==> config.mk <==
export PLATFORM = ihp-sg13g2
export DESIGN_NAME = inst_decode_stage
export DESIGN_NICKNAME = d
export VERILOG_FILES = /design/src/rtl/inst_decode_stage_pkg.sv /design/src/rtl/inst_decode_stage_scoreboard.sv /design/src/rtl/inst_decode_stage.sv
export SDC_FILE = /design/constraint.sdc
export NUM_CORES = 1
export LEC_CHECK = 0
export ABC_AREA = 1
export BUFFER_PORTS_ARGS = -buffer_cell sg13g2_buf_4
export CORE_ASPECT_RATIO = 1.2
export CORE_MARGIN = 17
export CORE_UTILIZATION = 45
export CTS_CLUSTER_DIAMETER = 150
export DETAILED_ROUTE_END_ITERATION = 8
export GPL_ROUTABILITY_DRIVEN = 0
export MAX_ROUTING_LAYER = Metal4
export PLACE_DENSITY = 0.66
export SYNTH_ARGS = -nofsm -noshare
export SYNTH_HDL_FRONTEND = slang
export SYNTH_SLANG_ARGS = --single-unit
==> constraint.sdc <==
create_clock -name i_clk -period 2.68 [get_ports i_clk]
set_input_delay 0.134 -clock i_clk [delete_from_list [all_inputs] [get_ports i_clk]]
set_output_delay 0.134 -clock i_clk [all_outputs]
set_load 0.005 [all_outputs]
==> src/rtl/inst_decode_stage_pkg.sv <==
// Shared definitions for the instruction decode stage: opcode constants,
// the R-type opcode list, the branch-class predicate and the FSM states.
package inst_decode_stage_pkg;

  localparam logic [5:0] OPC_ALU  = 6'd0;
  localparam logic [5:0] OPC_BEQ  = 6'd16;
  localparam logic [5:0] OPC_LOAD = 6'd32;
  localparam logic [5:0] OPC_HALT = 6'd63;

  localparam int N_RTYPE = 10;
  localparam logic [5:0] RTYPE_OPCS [N_RTYPE] = '{
    6'd0, 6'd1, 6'd2, 6'd3, 6'd7, 6'd8, 6'd9, 6'd12, 6'd13, 6'd14
  };

  // Register-register class: membership in the fixed opcode list.
  function automatic logic is_rtype(input logic [5:0] opc);
    logic hit;
    hit = 1'b0;
    for (int i = 0; i < N_RTYPE; i++) begin
      if (opc == RTYPE_OPCS[i]) hit = 1'b1;
    end
    return hit;
  endfunction

  // Branch class: the whole 16..31 opcode block plus low nibbles 10, 11, 15.
  function automatic logic is_branch(input logic [5:0] opc);
    return (opc[5:4] == 2'b01) || (opc[3:0] == 4'd10) ||
           (opc[3:0] == 4'd11) || (opc[3:0] == 4'd15);
  endfunction

  typedef enum logic [1:0] {
    ST_RUN       = 2'd0,
    ST_HALT_PEND = 2'd1,
    ST_HALTED    = 2'd2
  } dec_state_e;

endpackage

==> src/rtl/inst_decode_stage_scoreboard.sv <==
// Pending-write scoreboard: one bit per architectural register, set when a
// writing bundle issues and cleared when writeback retires it.
module inst_scoreboard #(
  parameter int NREG = 32,
  parameter int RA_W = $clog2(NREG)
) (
  input  logic            i_clk,
  input  logic            i_rst_n,
  input  logic            i_set_en,
  input  logic [RA_W-1:0] i_set_rd,
  input  logic            i_clr_en,
  input  logic [RA_W-1:0] i_clr_rd,
  input  logic            i_hold_wen,
  input  logic [RA_W-1:0] i_hold_rd,
  output logic [NREG-1:0] o_sb,
  output logic [NREG-1:0] o_pending
);

  logic [NREG-1:0] sb_q, sb_d, hold_mask;

  // Next scoreboard: clear first so a same-register set in the same cycle wins.
  always_comb begin
    sb_d = sb_q;
    if (i_clr_en) sb_d[i_clr_rd] = 1'b0;
    if (i_set_en) sb_d[i_set_rd] = 1'b1;
    sb_d[0] = 1'b0;
  end

  // Scoreboard register.
  always_ff @(posedge i_clk or negedge i_rst_n) begin
    if (!i_rst_n) sb_q <= '0;
    else          sb_q <= sb_d;
  end

  // The bundle still held at the output will write its destination too.
  always_comb begin
    hold_mask = '0;
    if (i_hold_wen) hold_mask[i_hold_rd] = 1'b1;
  end

  assign o_sb      = sb_q;
  assign o_pending = sb_q | hold_mask;

endmodule

==> src/rtl/inst_decode_stage.sv <==
// Registered, flow-controlled decode stage with RAW/WAW hazard stalling,
// branch-unit flush and a halt opcode that freezes intake until reset.
module inst_decode_stage
  import inst_decode_stage_pkg::*;
#(
  parameter int          INST_W   = 32,
  parameter int          NREG     = 32,
  parameter logic [5:0]  HALT_OPC = OPC_HALT,
  localparam int         RA_W     = $clog2(NREG)
) (
  input  logic                i_clk,
  input  logic                i_rst_n,
  input  logic                i_valid,
  output logic                o_ready,
  input  logic [INST_W-1:0]   i_inst,
  output logic                o_valid,
  input  logic                i_ready,
  output logic [5:0]          o_opcode,
  output logic                o_type,
  output logic                o_branch,
  output logic [RA_W-1:0]     o_rs,
  output logic [RA_W-1:0]     o_rt,
  output logic [RA_W-1:0]     o_rd,
  output logic                o_wen,
  output logic signed [15:0]  o_imm,
  input  logic                i_flush,
  input  logic                i_wb_valid,
  input  logic [RA_W-1:0]     i_wb_rd,
  output logic                o_halted
);

  logic [5:0]         dec_opc;
  logic [RA_W-1:0]    dec_rs, dec_rt, dec_rd;
  logic               dec_rtype, dec_branch, dec_halt;
  logic               dec_rs_used, dec_rt_used, dec_wen;
  logic               hazard, accept, issue;
  logic [NREG-1:0]    pending, sb_unused;

  logic               valid_q, type_q, branch_q, wen_q;
  logic [5:0]         opcode_q;
  logic [RA_W-1:0]    rs_q, rt_q, rd_q;
  logic signed [15:0] imm_q;
  dec_state_e         state_q, state_d;
  logic               halted;

  assign dec_opc    = i_inst[31:26];
  assign dec_rs     = i_inst[21 +: RA_W];
  assign dec_rt     = i_inst[16 +: RA_W];
  assign dec_rtype  = is_rtype(dec_opc);
  assign dec_branch = is_branch(dec_opc);
  assign dec_halt   = (dec_opc == HALT_OPC);

  // Operand usage and destination by class; halt touches no registers.
  always_comb begin
    dec_rs_used = 1'b0;
    dec_rt_used = 1'b0;
    dec_rd      = '0;
    if (dec_halt) begin
      dec_rs_used = 1'b0;
    end else if (dec_branch) begin
      dec_rs_used = 1'b1;
      dec_rt_used = 1'b1;
    end else if (dec_rtype) begin
      dec_rs_used = 1'b1;
      dec_rt_used = 1'b1;
      dec_rd      = i_inst[11 +: RA_W];
    end else begin
      dec_rs_used = 1'b1;
      dec_rd      = dec_rt;
    end
  end

  assign dec_wen = (dec_rd != '0);

  // Only registered state feeds the hazard check; writeback is not bypassed.
  assign hazard = (dec_rs_used & pending[dec_rs]) |
                  (dec_rt_used & pending[dec_rt]) |
                  (dec_wen & pending[dec_rd]);

  assign o_ready = i_rst_n & (state_q == ST_RUN) & ~hazard &
                   (~valid_q | i_ready) & ~i_flush;
  assign accept  = i_valid & o_ready;
  // A flushed bundle is discarded, so a coincident i_ready does not issue it.
  assign issue   = valid_q & i_ready & ~i_flush;

  inst_scoreboard #(
    .NREG (NREG),
    .RA_W (RA_W)
  ) u_sb (
    .i_clk      (i_clk),
    .i_rst_n    (i_rst_n),
    .i_set_en   (issue & wen_q),
    .i_set_rd   (rd_q),
    .i_clr_en   (i_wb_valid),
    .i_clr_rd   (i_wb_rd),
    .i_hold_wen (valid_q & wen_q),
    .i_hold_rd  (rd_q),
    .o_sb       (sb_unused),
    .o_pending  (pending)
  );

  // Output bundle register: load on accept, drop on issue or flush.
  always_ff @(posedge i_clk or negedge i_rst_n) begin
    if (!i_rst_n) begin
      valid_q  <= 1'b0;
      opcode_q <= '0;
      type_q   <= 1'b0;
      branch_q <= 1'b0;
      rs_q     <= '0;
      rt_q     <= '0;
      rd_q     <= '0;
      wen_q    <= 1'b0;
      imm_q    <= '0;
    end else if (i_flush) begin
      valid_q  <= 1'b0;
    end else if (accept) begin
      valid_q  <= 1'b1;
      opcode_q <= dec_opc;
      type_q   <= ~dec_rtype;
      branch_q <= dec_branch;
      rs_q     <= dec_rs;
      rt_q     <= dec_rt;
      rd_q     <= dec_rd;
      wen_q    <= dec_wen;
      imm_q    <= i_inst[15:0];
    end else if (issue) begin
      valid_q  <= 1'b0;
    end
  end

  // Halt FSM state register.
  always_ff @(posedge i_clk or negedge i_rst_n) begin
    if (!i_rst_n) state_q <= ST_RUN;
    else          state_q <= state_d;
  end

  // Halt FSM next state: pending until the halt bundle issues or is flushed.
  always_comb begin
    state_d = state_q;
    halted  = 1'b0;
    case (state_q)
      ST_RUN:       if (accept && dec_halt) state_d = ST_HALT_PEND;
      ST_HALT_PEND: begin
        if (i_flush)    state_d = ST_RUN;
        else if (issue) state_d = ST_HALTED;
      end
      ST_HALTED:    halted = 1'b1;
      default:      state_d = ST_RUN;
    endcase
  end

  assign o_valid  = valid_q;
  assign o_opcode = opcode_q;
  assign o_type   = type_q;
  assign o_branch = branch_q;
  assign o_rs     = rs_q;
  assign o_rt     = rt_q;
  assign o_rd     = rd_q;
  assign o_wen    = wen_q;
  assign o_imm    = imm_q;
  assign o_halted = halted;

endmodule
==> summary.txt, run 1 <==
Worst setup path
  – Most used cell, CP: nand2_1
  – Slowest stage cell on the critical path: dlygate4sd3_1
  – Crit path capture: o_imm[14]
  – R2R cell count: 18
  – Setup CP Type: primary input to register
  – CP max stage delay: 0.36 ns
  – Reg2Reg Setup Slack: 0.31 ns
  – Crit-path max FO: 8
  – Critical Path Start: i_inst[26]
  – Worst path bufs/invs: 7
  – CP cell instances: dlygate4sd3_1 -> buf_4 -> inv_4 -> a21oi_2 -> a21oi_2 -> inv_2 -> a21oi_2 -> nand2_2 -> buf_1 -> a21oi_1 -> nand2_1 -> nand2_1 -> nand2_1 -> nand2_1 -> nand2_1 -> nand2_1 -> nand2_2 -> and2_2 -> nand2_2 -> buf_1 -> buf_1 -> nand2_1 -> o21ai_1
  – Startpoint types: primary input
  – Setup crit end kind: register
  – WP data arrival: 2.60 ns
  – Worst r2r src: o_rd[4]
  – Worst EP required: 2.86 ns
  – Top delay family on crit path: buffers and inverters
  – Reg2Reg Capture Point: o_imm[14]
  – Worst path depth: 23

Timing
  – Finish-stage setup viols: 0
  – Min cycle time layout: 2.426 ns
  – Fmax: 412.3 MHz
  – RSZ-0062 raised after global routing: false
  – Worst Tran Pin Value: 0.4693 ns
  – Worst hold slack: 0.02867 ns
  – Period utilization: 90.50%
  – TNS Setup: 0 ns
  – Clk_skew: 0.01746 ns
  – Hold Fails Final Rpt: 0
  – Pins over their fanout limit: 1
  – Slew Limit Fails: 0
  – Slew HR: 81.28%

Floorplanning
  – # Taps: 0
  – Die area: 31510 um2
  – IO Count: 86
  – Die Height: 191.1 um
  – Initial Util: 45.73%
  – Die Span X: 164.9 um
  – Core area: 20230 um2
  – Row count: 41

Flow run
  – # Max-Cap Violations: 0

Clocking
  – CTS H-tree lvls: 4
  – Clock root buffer: buf_8
  – Worst-path clk slew: 0.03 ns
  – CTS tree: built
  – Num CTS Buffers: 17
  – CTS sink count: 74
  – Latest clock arrival within the worst-skew pair: 0.31 ns
  – Max Buffers Root-to-Sink: 2

Placement
  – Placed Cells: 823
  – I/O Buffers: 85
  – DPL Wire Length: 18.88 mm
  – Placed cell areas: 10230 um2

Routing
  – Vias: 5421
  – Post-route DRC violation count: 0
  – Vias/cell: 6.260
  – Pre-antenna DRT Iters: 5
  – Routed WL: 23.09 mm
  – Post-route ant nets: 0
  – DRT iter0 DRCs: 411
  – Drt wl/cell: 26.66 um

Final layout
  – Syn-to-layout area delta: 22.51%
  – Final Non-Filler Cells: 866
  – Antenna diodes: 0
  – Fillers: 1151
  – Layout net count: 905
  – Share of cells above drive strength 1: 16.28%
  – Footprint of the multi-input gates: 4360 um2
  – FF+latch area: 3625 um2
  – Post-layout instance area: 11340 um2

Run status
  – Status: complete, but fails checks
  – Failing checks: max-fanout violations

Global routing
  – Initial antenna violation count: 0
  – Largest net degree at the start of global routing: 17
  – Grt total ovfl: 0
  – GR Util All Layers: 13.78%
  – Vias in the first global route: 5481
  – First-pass GRT wire length: 35.52 mm

Yosys
  – Compound-Gate Fraction of Synth Area: 14.84%
  – Count leader, synth: nand2_1
  – Post-Syn Nets: 758
  – Ys Warns: 1
  – Syn_area_per_cell: 12.94 um2
  – Largest family of logic cells by synthesized area: simple AND/OR/NAND/NOR gates
  – Sequential share of the synthesized area: 39.18%
  – XOR/XNOR Fraction of Synth Area: 0%
  – Post-synth top area share: 39.18%
  – Cell Area, Synth: 9253 um2
  – Gate count of the mapped netlist: 715
  – Netlist cell types: 27
  – Simple-gate share of the synthesized area: 32.27%
  – Most frequent cells after synthesis: nand2_1 (141), nand3_1 (132), o21ai_1 (106)
  – Area leader, netlist: dfrbpq_1
  – Synth area leaders: dfrbpq_1 (39%), nand3_1 (13%), nand2_1 (11%)
  – Multiplexer share of the synthesized area: 0%
  – Ys flop type: dfrbpq_1
  – Yosys reg bits: 74

Power and ir drop
  – Lkg Pwr: 0.6316 uW
  – Max IR drop VDD: 8.970 mV
  – Tot Pwr: 3888 uW
  – Power Density: 343.0 nW/um2

Min path
  – Hold WC Path Type: primary input to register
  – Hold Startpoint: i_inst[20]
==> what timing repair did <==
action,4_1_cts,5_1_grt
setup buffers,0,0
hold endpoints to repair,11,9
hold buffers,11,9
gates resized for setup,0,0
==> registers in the layout (all words and copies together), names as in the netlist <==
| register | cells |
|---|---|
| state_q | 2 |
| o_branch | 1 |
| o_rd | 5 |
| o_rs | 5 |
| u_sb.o_sb | 31 |
| o_wen | 1 |
| o_valid | 1 |
| o_rt | 5 |
| o_type | 1 |
| o_opcode | 6 |
| o_imm | 16 |
==> power breakdown <==
part / switching, uW / internal (uW) / total [uW]
clock network: 395 / 900 / 1300
logic: 378 / 355 / 733
registers: 94.7 / 1770 / 1860
total: 867 / 3020 / 3890
==> routing by layer <==
| metal | routed length, um | share of wire (%) | global-route usage, % |
|---|---|---|---|
| Metal2 | 11350 | 49 | 24.85 |
| Metal3 | 10130 | 44 | 15.13 |
| Metal4 | 1614 | 7.0 | 1.009 |
| Metal5 | 0 | 0 | - |
==> cell families after synthesis <==
| logic type | count (synthesis) |
|---|---|
| AOI/OAI and AO/OA | 146 |
| buffers and inverters | 137 |
| DFF | 74 |
| and+or+nand+nor | 358 |
==> worst min path at each step <==
| stage | to | cells past startpoint | slack, ns |
|---|---|---|---|
| 2_1_floorplan | o_valid | 1 | 0.22 |
| 3_3_place_gp | o_imm[15] | 2 | 0.28 |
| 3_5_place_dp | o_branch | 2 | 0.28 |
| 4_1_cts | o_opcode[3] | 3 | 0.0006 |
| 5_1_grt | o_rt[4] | 3 | 0.0004 |
| 6_report | o_rt[4] | 3 | 0.03 |
==> cell type report <==
| type | count | area share [%] |
|---|---|---|
| Multi-Input combinational cell | 504 | 38.46 |
| Inverter | 102 | 5.138 |
| Sequential cell | 74 | 31.98 |
| Clock buffer | 17 | 6.610 |
| Timing Repair Buffer | 163 | 17.53 |
| Clock inverter | 6 | 0.2881 |
==> layout by cell type (no fill, tap or decap) <==
cell type	instances
a21oi_1	31
a21oi_2	9
and2_1	3
and2_2	1
buf_1	55
buf_16	16
buf_2	3
buf_4	85
buf_8	1
dfrbpq_1	74
dlygate4sd3_1	20
inv_1	99
inv_2	6
inv_4	3
nand2_1	141
nand2_2	8
nand2b_1	1
nand2b_2	1
nand3_1	132
nand3b_1	6
nand4_1	2
nor2_1	45
nor2_2	4
nor2b_1	5
nor2b_2	2
nor3_1	5
nor3_2	2
o21ai_1	106
==> per-stage QoR <==
step	utilization [%]	worst slack, ns
after global placement	50.55	0.4093
after global routing	56.03	0.001057
final	56.03	0.2545
after CTS	55.30	0.2793
after detailed placement	50.55	0.3565
after floorplan	-	1.008
==> tightest hold or removal path, cell delays in order <==
cell and delay (ns):
buf_4 0.06, inv_1 0.05, o21ai_1 0.06
(Power assumes the default switching activity.)
==> run 2, diff against run 1 <==
- ABC_AREA: 1 -> unset
- BUFFER_PORTS_ARGS: -buffer_cell sg13g2_buf_4 -> unset
- DONT_BUFFER_PORTS: unset -> 1
- PLACE_DENSITY: 0.66 -> unset
==> summary.txt, run 2 <==
Run status
  – Status: complete, but fails checks
  – Failing checks: negative hold slack, max-fanout violations

Floorplanning
  – Initial Util: 45.81% (+0.079 points)
  – IO Count: 86 (unchanged)
  – Die Span X: 164.8 um (about the same)
  – Die Height: 190.9 um (about the same)
  – Die area: 31460 um2 (-0.16%)
  – Row count: 41 (unchanged)
  – # Taps: 0 (unchanged)
  – Core area: 20160 um2 (-0.37%)

Yosys
  – Syn_area_per_cell: 16.20 um2 (+25%)
  – Most frequent cells after synthesis: o21ai_1 (80), dfrbpq_1 (74), mux2_1 (49)
  – Sequential share of the synthesized area: 39.25% (+0.078 points)
  – Ys Warns: 1 (unchanged)
  – Area leader, netlist: dfrbpq_1
  – Cell Area, Synth: 9235 um2 (-0.20%)
  – Post-Syn Nets: 613 (-19%)
  – Synth area leaders: dfrbpq_1 (39%), mux2_1 (9.6%), o21ai_1 (7.9%)
  – Count leader, synth: o21ai_1
  – Netlist cell types: 35 (+30%)
  – Yosys reg bits: 74 (unchanged)
  – Post-synth top area share: 39.25% (+0.078 points)
  – Gate count of the mapped netlist: 570 (-20%)
  – Ys flop type: dfrbpq_1

Worst setup path
  – R2R cell count: 15 (-3)
  – Reg2Reg Setup Slack: 0.13 ns (-0.18 ns)
  – Startpoint types: register
  – WP data arrival: 2.73 ns (+0.13 ns)
  – Setup crit end kind: register
  – Crit-path max FO: 8 (unchanged)
  – Critical Path Start: o_valid
  – Worst r2r src: o_valid
  – Setup CP Type: register to register
  – Worst EP required: 2.85 ns (about the same)
  – Reg2Reg Capture Point: o_rd[1]
  – Crit path capture: o_rd[1]

Routing
  – Post-route DRC violation count: 0 (unchanged)
  – Post-route ant nets: 0 (unchanged)
  – DRT iter0 DRCs: 370 (-10%)
  – Drt wl/cell: 37.46 um (+40%)
  – Routed WL: 22.89 mm (-0.88%)
  – Metal4 Routed Length: 2.063 mm (+28%)
  – Vias: 4780 (-12%)
  – WL Metal3: 9.663 mm (-4.6%)
  – Vias/cell: 7.823 (+25%)
  – Pre-antenna DRT Iters: 4 (-1)
  – Wl on Metal2: 11.16 mm (-1.6%)

Final layout
  – Commonest non-fill, non-tap cell in the layout: o21ai_1
  – Post-layout instance area: 10190 um2 (-10%)
  – Footprint of the multi-input gates: 4837 um2 (+11%)
  – Max reg flops: 31 (unchanged)
  – FF+latch area: 3625 um2 (unchanged)
  – Syn-to-layout area delta: 10.35%
  – Share of cells above drive strength 1: 5.728% (-11 points)
  – Commonest cells after routing, fill and taps aside: o21ai_1 (80), dfrbpq_1 (74), mux2_1 (49)
  – Antenna diodes: 0 (unchanged)
  – Fillers: 1112 (-3.4%)
  – Layout net count: 650 (-28%)

Placement
  – Placed cell areas: 8742 um2 (-15%)
  – DP Worst Slack: 0.06811 ns (-0.2884 ns)
  – DPL Wire Length: 16.82 mm (-11%)
  – I/O Buffers: 0 (-100%)

Global routing
  – GR Util All Layers: 13.56% (-0.22 points)
  – Grt total ovfl: 0 (unchanged)
  – Initial antenna violation count: 0 (unchanged)
  – Largest net degree at the start of global routing: 53 (+36)
  – Gr busiest metal: Metal2
  – Metal3 Use GR: 14.43% (-0.70 points)
  – Vias in the first global route: 4640 (-15%)
  – Metal2 GRT Util: 24.84% (about the same)
  – Metal4 usage: 1.180% (+0.17 points)
  – First-pass GRT wire length: 34.24 mm (-3.6%)

Clocking
  – Latest clock arrival within the worst-skew pair: 0.30 ns (about the same)
  – CTS tree: built
  – Clock root buffer: buf_8
  – Max Buffers Root-to-Sink: 2 (unchanged)
  – CTS sink count: 74 (unchanged)
  – CTS H-tree lvls: 4 (unchanged)
  – Num CTS Buffers: 17 (unchanged)
  – Worst-path clk slew: 0.03 ns (about the same)

Timing
  – Hold Fails Final Rpt: 47 (+47)
  – TNS Setup: 0 ns (unchanged)
  – Worst hold slack: -0.04429 ns (-0.07295 ns)
  – Slew HR: 81.92% (+0.64 points)
  – Setup WS post-layout: 0.1253 ns (-0.1292 ns)
  – Worst Tran Pin Value: 0.4532 ns (-0.01604 ns)
  – Fmax: 391.4 MHz (-5.1%)
  – Finish-stage setup viols: 0 (unchanged)
  – Slew Limit Fails: 0 (unchanged)
  – Pins over their fanout limit: 1 (unchanged)
  – Min cycle time layout: 2.555 ns (+0.1292 ns)
  – Period utilization: 95.32% (+4.8 points)
  – Clk_skew: 0.009064 ns (-0.008392 ns)

Min path
  – Hold WC Path Type: primary input to asynchronous set/reset pin

Power and ir drop
  – Lkg Pwr: 0.6960 uW (+10%)
  – Power Density: 369.8 nW/um2 (+7.8%)
  – Max IR drop VDD: 6.071 mV (-32%)

Flow run
  – # Max-Cap Violations: 0 (unchanged)
==> run 2: stage by stage <==
stage                     total power, uW  hold WS, ns  utilization [%]  std cells
after detailed placement             2450       0.2208            43.36        545
final                                3769     -0.04429            50.55        611
after CTS                            3783      0.01545            50.32        606
after global routing                 3897      0.01958            50.55        611
after global placement               2438       0.2221            43.36        545
after floorplan                      2331       0.2154                -        570
==> run 2: where the power goes <==
group	switching, uW	internal, uW	total (uW)
Combinational	272	258	530
Sequential	141	1820	1960
Clock	382	899	1280
==> run 2: timing repair <==
| item | CTS | global route |
|---|---|---|
| hold buffers | 38 | 0 |
| setup endpoints to repair | 0 | 35 |
| resized for setup | 0 | 1 |
| setup buffers | 0 | 4 |
| endpoints found under the hold margin | 39 | 0 |
==> run 2: metal layers <==
metal	vias to the layer above	part of all wire [%]
Metal4	0	9.0
Metal2	2297	49
Metal3	267	42
Metal5	-	0
Metal1	2216	-
==> run 2: logic make-up (layout without fill, tap and decap cells) <==
| group | count (synthesis) | after routing | share of synthesized area [%] |
|---|---|---|---|
| muxes | 55 | 55 | 12.10 |
| buffers and inverters | 65 | 106 | 8.370 |
| DFF | 74 | 74 | 39.25 |
| AOI/OAI and AO/OA | 163 | 163 | 17.97 |
| and+or+nand+nor | 213 | 213 | 22.30 |
==> run 2: final cells by class <==
type                            instances  share of cell area [%]
Timing Repair Buffer                   69                   8.528
Sequential cell                        74                   35.57
Clock inverter                          6                  0.3205
Clock buffer                           17                   7.353
Inverter                               14                  0.7655
Multi-Input combinational cell        431                   47.46
==> run 2: worst min path at each step <==
stage	slack, ns	startpoint	endpoint	cells after the start
after floorplan	0.22	i_ready	o_valid	1
after global placement	0.22	i_ready	o_valid	1
after detailed placement	0.22	i_ready	o_valid	1
after CTS	0.02	i_rst_n	u_sb.o_sb[9]	0
after global routing	0.02	i_rst_n	u_sb.o_sb[9]	0
final	-0.04	i_rst_n	u_sb.o_sb[9]	0
==> run 2: worst max-delay path, cell delays in order (launching register included) <==
cell	delay [ns]
dfrbpq_1	0.28
nand3b_1	0.14
buf_4	0.11
buf_1	0.12
nor4_1	0.23
or2_1	0.18
nand3b_1	0.11
a21o_1	0.12
a221oi_1	0.22
a221oi_1	0.14
buf_2	0.13
nand2_1	0.05
nand2b_2	0.09
buf_4	0.12
buf_1	0.19
mux2_1	0.20
==> run 3, diff against run 2 <==
- CTS_BUF_LIST: unset -> sg13g2_buf_4
- SYNTH_HIERARCHICAL: unset -> 1
==> summary.txt, run 3 <==
Power and ir drop
  – Lkg Pwr: 0.6408 uW (-7.9%)
  – Max IR drop VDD: 3.614 mV (-40%)
  – Internal power: 2334 uW (-21%)
  – Power Density: 320.9 nW/um2 (-13%)
  – Seq pwr share: 64.9% (+13 points)
  – Net Sw Frac: 21.07% (-0.032 points)
  – Sw Pwr: 623.3 uW (-22%)
  – Clk pwr share: 16.8% (-17 points)
  – Comb power frac: 18.2% (+4.1 points)

Worst setup path
  – Startpoint types: register
  – Crit-path max FO: 8 (unchanged)
  – R2R cell count: 13 (-2)
  – Setup crit end kind: register
  – Setup CP Type: register to register
  – Top delay family on crit path: simple AND/OR/NAND/NOR gates
  – CP cell instances: and2_1 -> nor2b_1 -> and2_1 -> a21o_1 -> mux4_1 -> mux4_1 -> nor2b_1 -> a21oi_1 -> a22oi_1 -> nor2_2 -> nand2b_1 -> buf_1 -> mux2_1
  – CP max stage delay: 0.25 ns (-0.03 ns)
  – Slowest stage cell on the critical path: buf_1
  – Worst path depth: 13 (-2)
  – Worst path bufs/invs: 1 (-4)
  – Reg2Reg Setup Slack: 0.35 ns (+0.23 ns)
  – Reg2Reg Capture Point: o_imm[10]
  – Worst EP required: 2.85 ns (about the same)
  – WP data arrival: 2.49 ns (-0.24 ns)
  – Worst r2r src: o_valid

Timing
  – Min cycle time layout: 2.326 ns (-0.2291 ns)
  – Finish-stage setup viols: 0 (unchanged)
  – Clk_skew: 0.009774 ns (+0.0007109 ns)
  – Period utilization: 86.78% (-8.5 points)
  – Slew HR: 76.55% (-5.4 points)
  – Fmax: 430.0 MHz (+9.9%)
  – Worst Tran Pin Value: 0.5880 ns (+0.1347 ns)
  – RSZ-0062 raised after global routing: false
  – Hold Fails Final Rpt: 33 (-30%)
  – Slew Limit Fails: 0 (unchanged)
  – Pins over their fanout limit: 2 (+1)
  – Worst hold slack: -0.03232 ns (+0.01197 ns)
  – TNS Setup: 0 ns (unchanged)

Floorplanning
  – IO Count: 86 (unchanged)
  – Die Span X: 160.2 um (-2.8%)
  – Initial Util: 46.37% (+0.56 points)
  – Die Height: 185.4 um (-2.9%)
  – # Taps: 0 (unchanged)
  – Core area: 18540 um2 (-8.0%)
  – Row count: 39 (-4.9%)
  – Die area: 29700 um2 (-5.6%)

Global routing
  – Gr busiest metal: Metal2
  – Metal2 GRT Util: 23.09% (-1.7 points)
  – Grt total ovfl: 0 (unchanged)
  – Vias in the first global route: 3855 (-17%)
  – GR Util All Layers: 12.09% (-1.5 points)
  – First-pass GRT wire length: 28.97 mm (-15%)
  – Metal3 Use GR: 12.75% (-1.7 points)
  – Metal4 usage: 0.2017% (-0.98 points)
  – Largest net degree at the start of global routing: 71 (+34%)
  – Initial antenna violation count: 0 (unchanged)

Final layout
  – Max reg flops: 31 (unchanged)
  – Final Non-Filler Cells: 494 (-19%)
  – Syn-to-layout area delta: 7.239%
  – Commonest cells after routing, fill and taps aside: dfrbpq_1 (74), a21o_1 (47), mux2_1 (46)
  – Layout net count: 533 (-18%)
  – Antenna diodes: 0 (unchanged)
  – Commonest non-fill, non-tap cell in the layout: dfrbpq_1
  – Fillers: 1015 (-8.7%)
  – Share of cells above drive strength 1: 6.478% (+0.75 points)

Placement
  – I/O Buffers: 0 (unchanged)
  – Placed Cells: 429 (-21%)
  – DPL Wire Length: 13.81 mm (-18%)

Min path
  – Hold WC Path Type: primary input to asynchronous set/reset pin

Clocking
  – CTS tree: built
  – CTS sink count: 74 (unchanged)
  – CTS H-tree lvls: 4 (unchanged)
  – Max Buffers Root-to-Sink: 2 (unchanged)
  – Worst-path clk slew: 0.04 ns (about the same)
  – Num CTS Buffers: 17 (unchanged)
  – Clock root buffer: buf_4
  – Post-CTS resize count: 0 (unchanged)
  – Latest clock arrival within the worst-skew pair: 0.28 ns (-0.02 ns)

Routing
  – Pre-antenna DRT Iters: 4 (unchanged)
  – DRT iter0 DRCs: 293 (-21%)
  – Vias/cell: 7.787 (-0.46%)
  – Drt wl/cell: 38.60 um (+3.0%)
  – Post-route ant nets: 0 (unchanged)
  – Routed WL: 19.07 mm (-17%)
  – Vias: 3847 (-20%)
  – Post-route DRC violation count: 0 (unchanged)

Yosys
  – Ys Warns: 4 (+3)
  – Cell Area, Synth: 8597 um2 (-6.9%)
  – Post-Syn Nets: 475 (-23%)
  – Syn_area_per_cell: 19.90 um2 (+23%)
  – Gate count of the mapped netlist: 432 (-24%)

Run status
  – Status: complete, but fails checks
  – Failing checks: negative hold slack, max-fanout violations

Flow run
  – # Max-Cap Violations: 0 (unchanged)
[run 3: area by class of cell]
| class | instances | area (um2) | share of cell area, % |
|---|---|---|---|
| multi-input combinational | 313 | 4355 | 47.23 |
| sequential | 74 | 3625 | 39.32 |
| timing repair buffer | 67 | 867.3 | 9.408 |
| clock buffer | 17 | 246.8 | 2.677 |
| inverter | 17 | 92.53 | 1.004 |
| clock inverter | 6 | 32.66 | 0.3543 |
[run 3: worst max path at each step]
stage,startpoint,endpoint,slack (ns)
final,o_valid,o_imm[10],0.35
after global routing,o_valid,o_imm[10],0.13
after CTS,o_valid,o_imm[10],0.34
after detailed placement,o_valid,o_imm[10],0.36
after global placement,o_valid,o_imm[3],0.42
after floorplan,o_valid,o_rd[2],0.80
[run 3: power by group through the flow]
| stage | logic (uW) | registers [uW] | clock network, uW |
|---|---|---|---|
| 3_3_place_gp | 479 | 1940 | 0 |
| 6_report | 539 | 1920 | 498 |
| 5_1_grt | 589 | 1940 | 558 |
| 4_1_cts | 526 | 1930 | 512 |
| 2_1_floorplan | 425 | 1900 | 0 |
| 3_5_place_dp | 488 | 1940 | 0 |
[run 3: what timing repair did]
action                                 4_1_cts  5_1_grt
hold buffers                                37        5
setup buffers                                0        0
endpoints found under the hold margin       40       23
[run 3: metal layers]
layer	part of all wire (%)	routed length [um]	vias to the layer above
Metal1	-	-	1819
Metal2	52	9853	1868
Metal3	43	8247	160
Metal4	5.1	967	0
Metal5	0	0	-
[run 3: worst register-to-register path, delay by kind of cell (launching register included)]
| kind | cells | stage delay (ns) |
|---|---|---|
| multiplexers | 3 | 0.57 |
| flip-flops | 1 | 0.22 |
| AND/OR/NAND/NOR | 6 | 0.79 |
| buffers and inverters | 1 | 0.25 |
| AO/OA/AOI/OAI | 3 | 0.37 |
[run 3: stage by stage]
| stage | hold WS (ns) | total power, uW | worst slack, ns | utilization (%) | area, um2 |
|---|---|---|---|---|---|
| 2_1_floorplan | 0.2154 | 2322 | 0.7998 | - | 8597 |
| 3_3_place_gp | 0.2365 | 2423 | 0.4188 | 44.52 | 8254 |
| 3_5_place_dp | 0.2211 | 2431 | 0.3556 | 44.52 | 8254 |
| 4_1_cts | 0.009157 | 2964 | 0.3418 | 49.29 | 9137 |
| 5_1_grt | 0.00005564 | 3092 | 0.1294 | 49.73 | 9219 |
| 6_report | -0.03232 | 2958 | 0.3544 | 49.73 | 9219 |
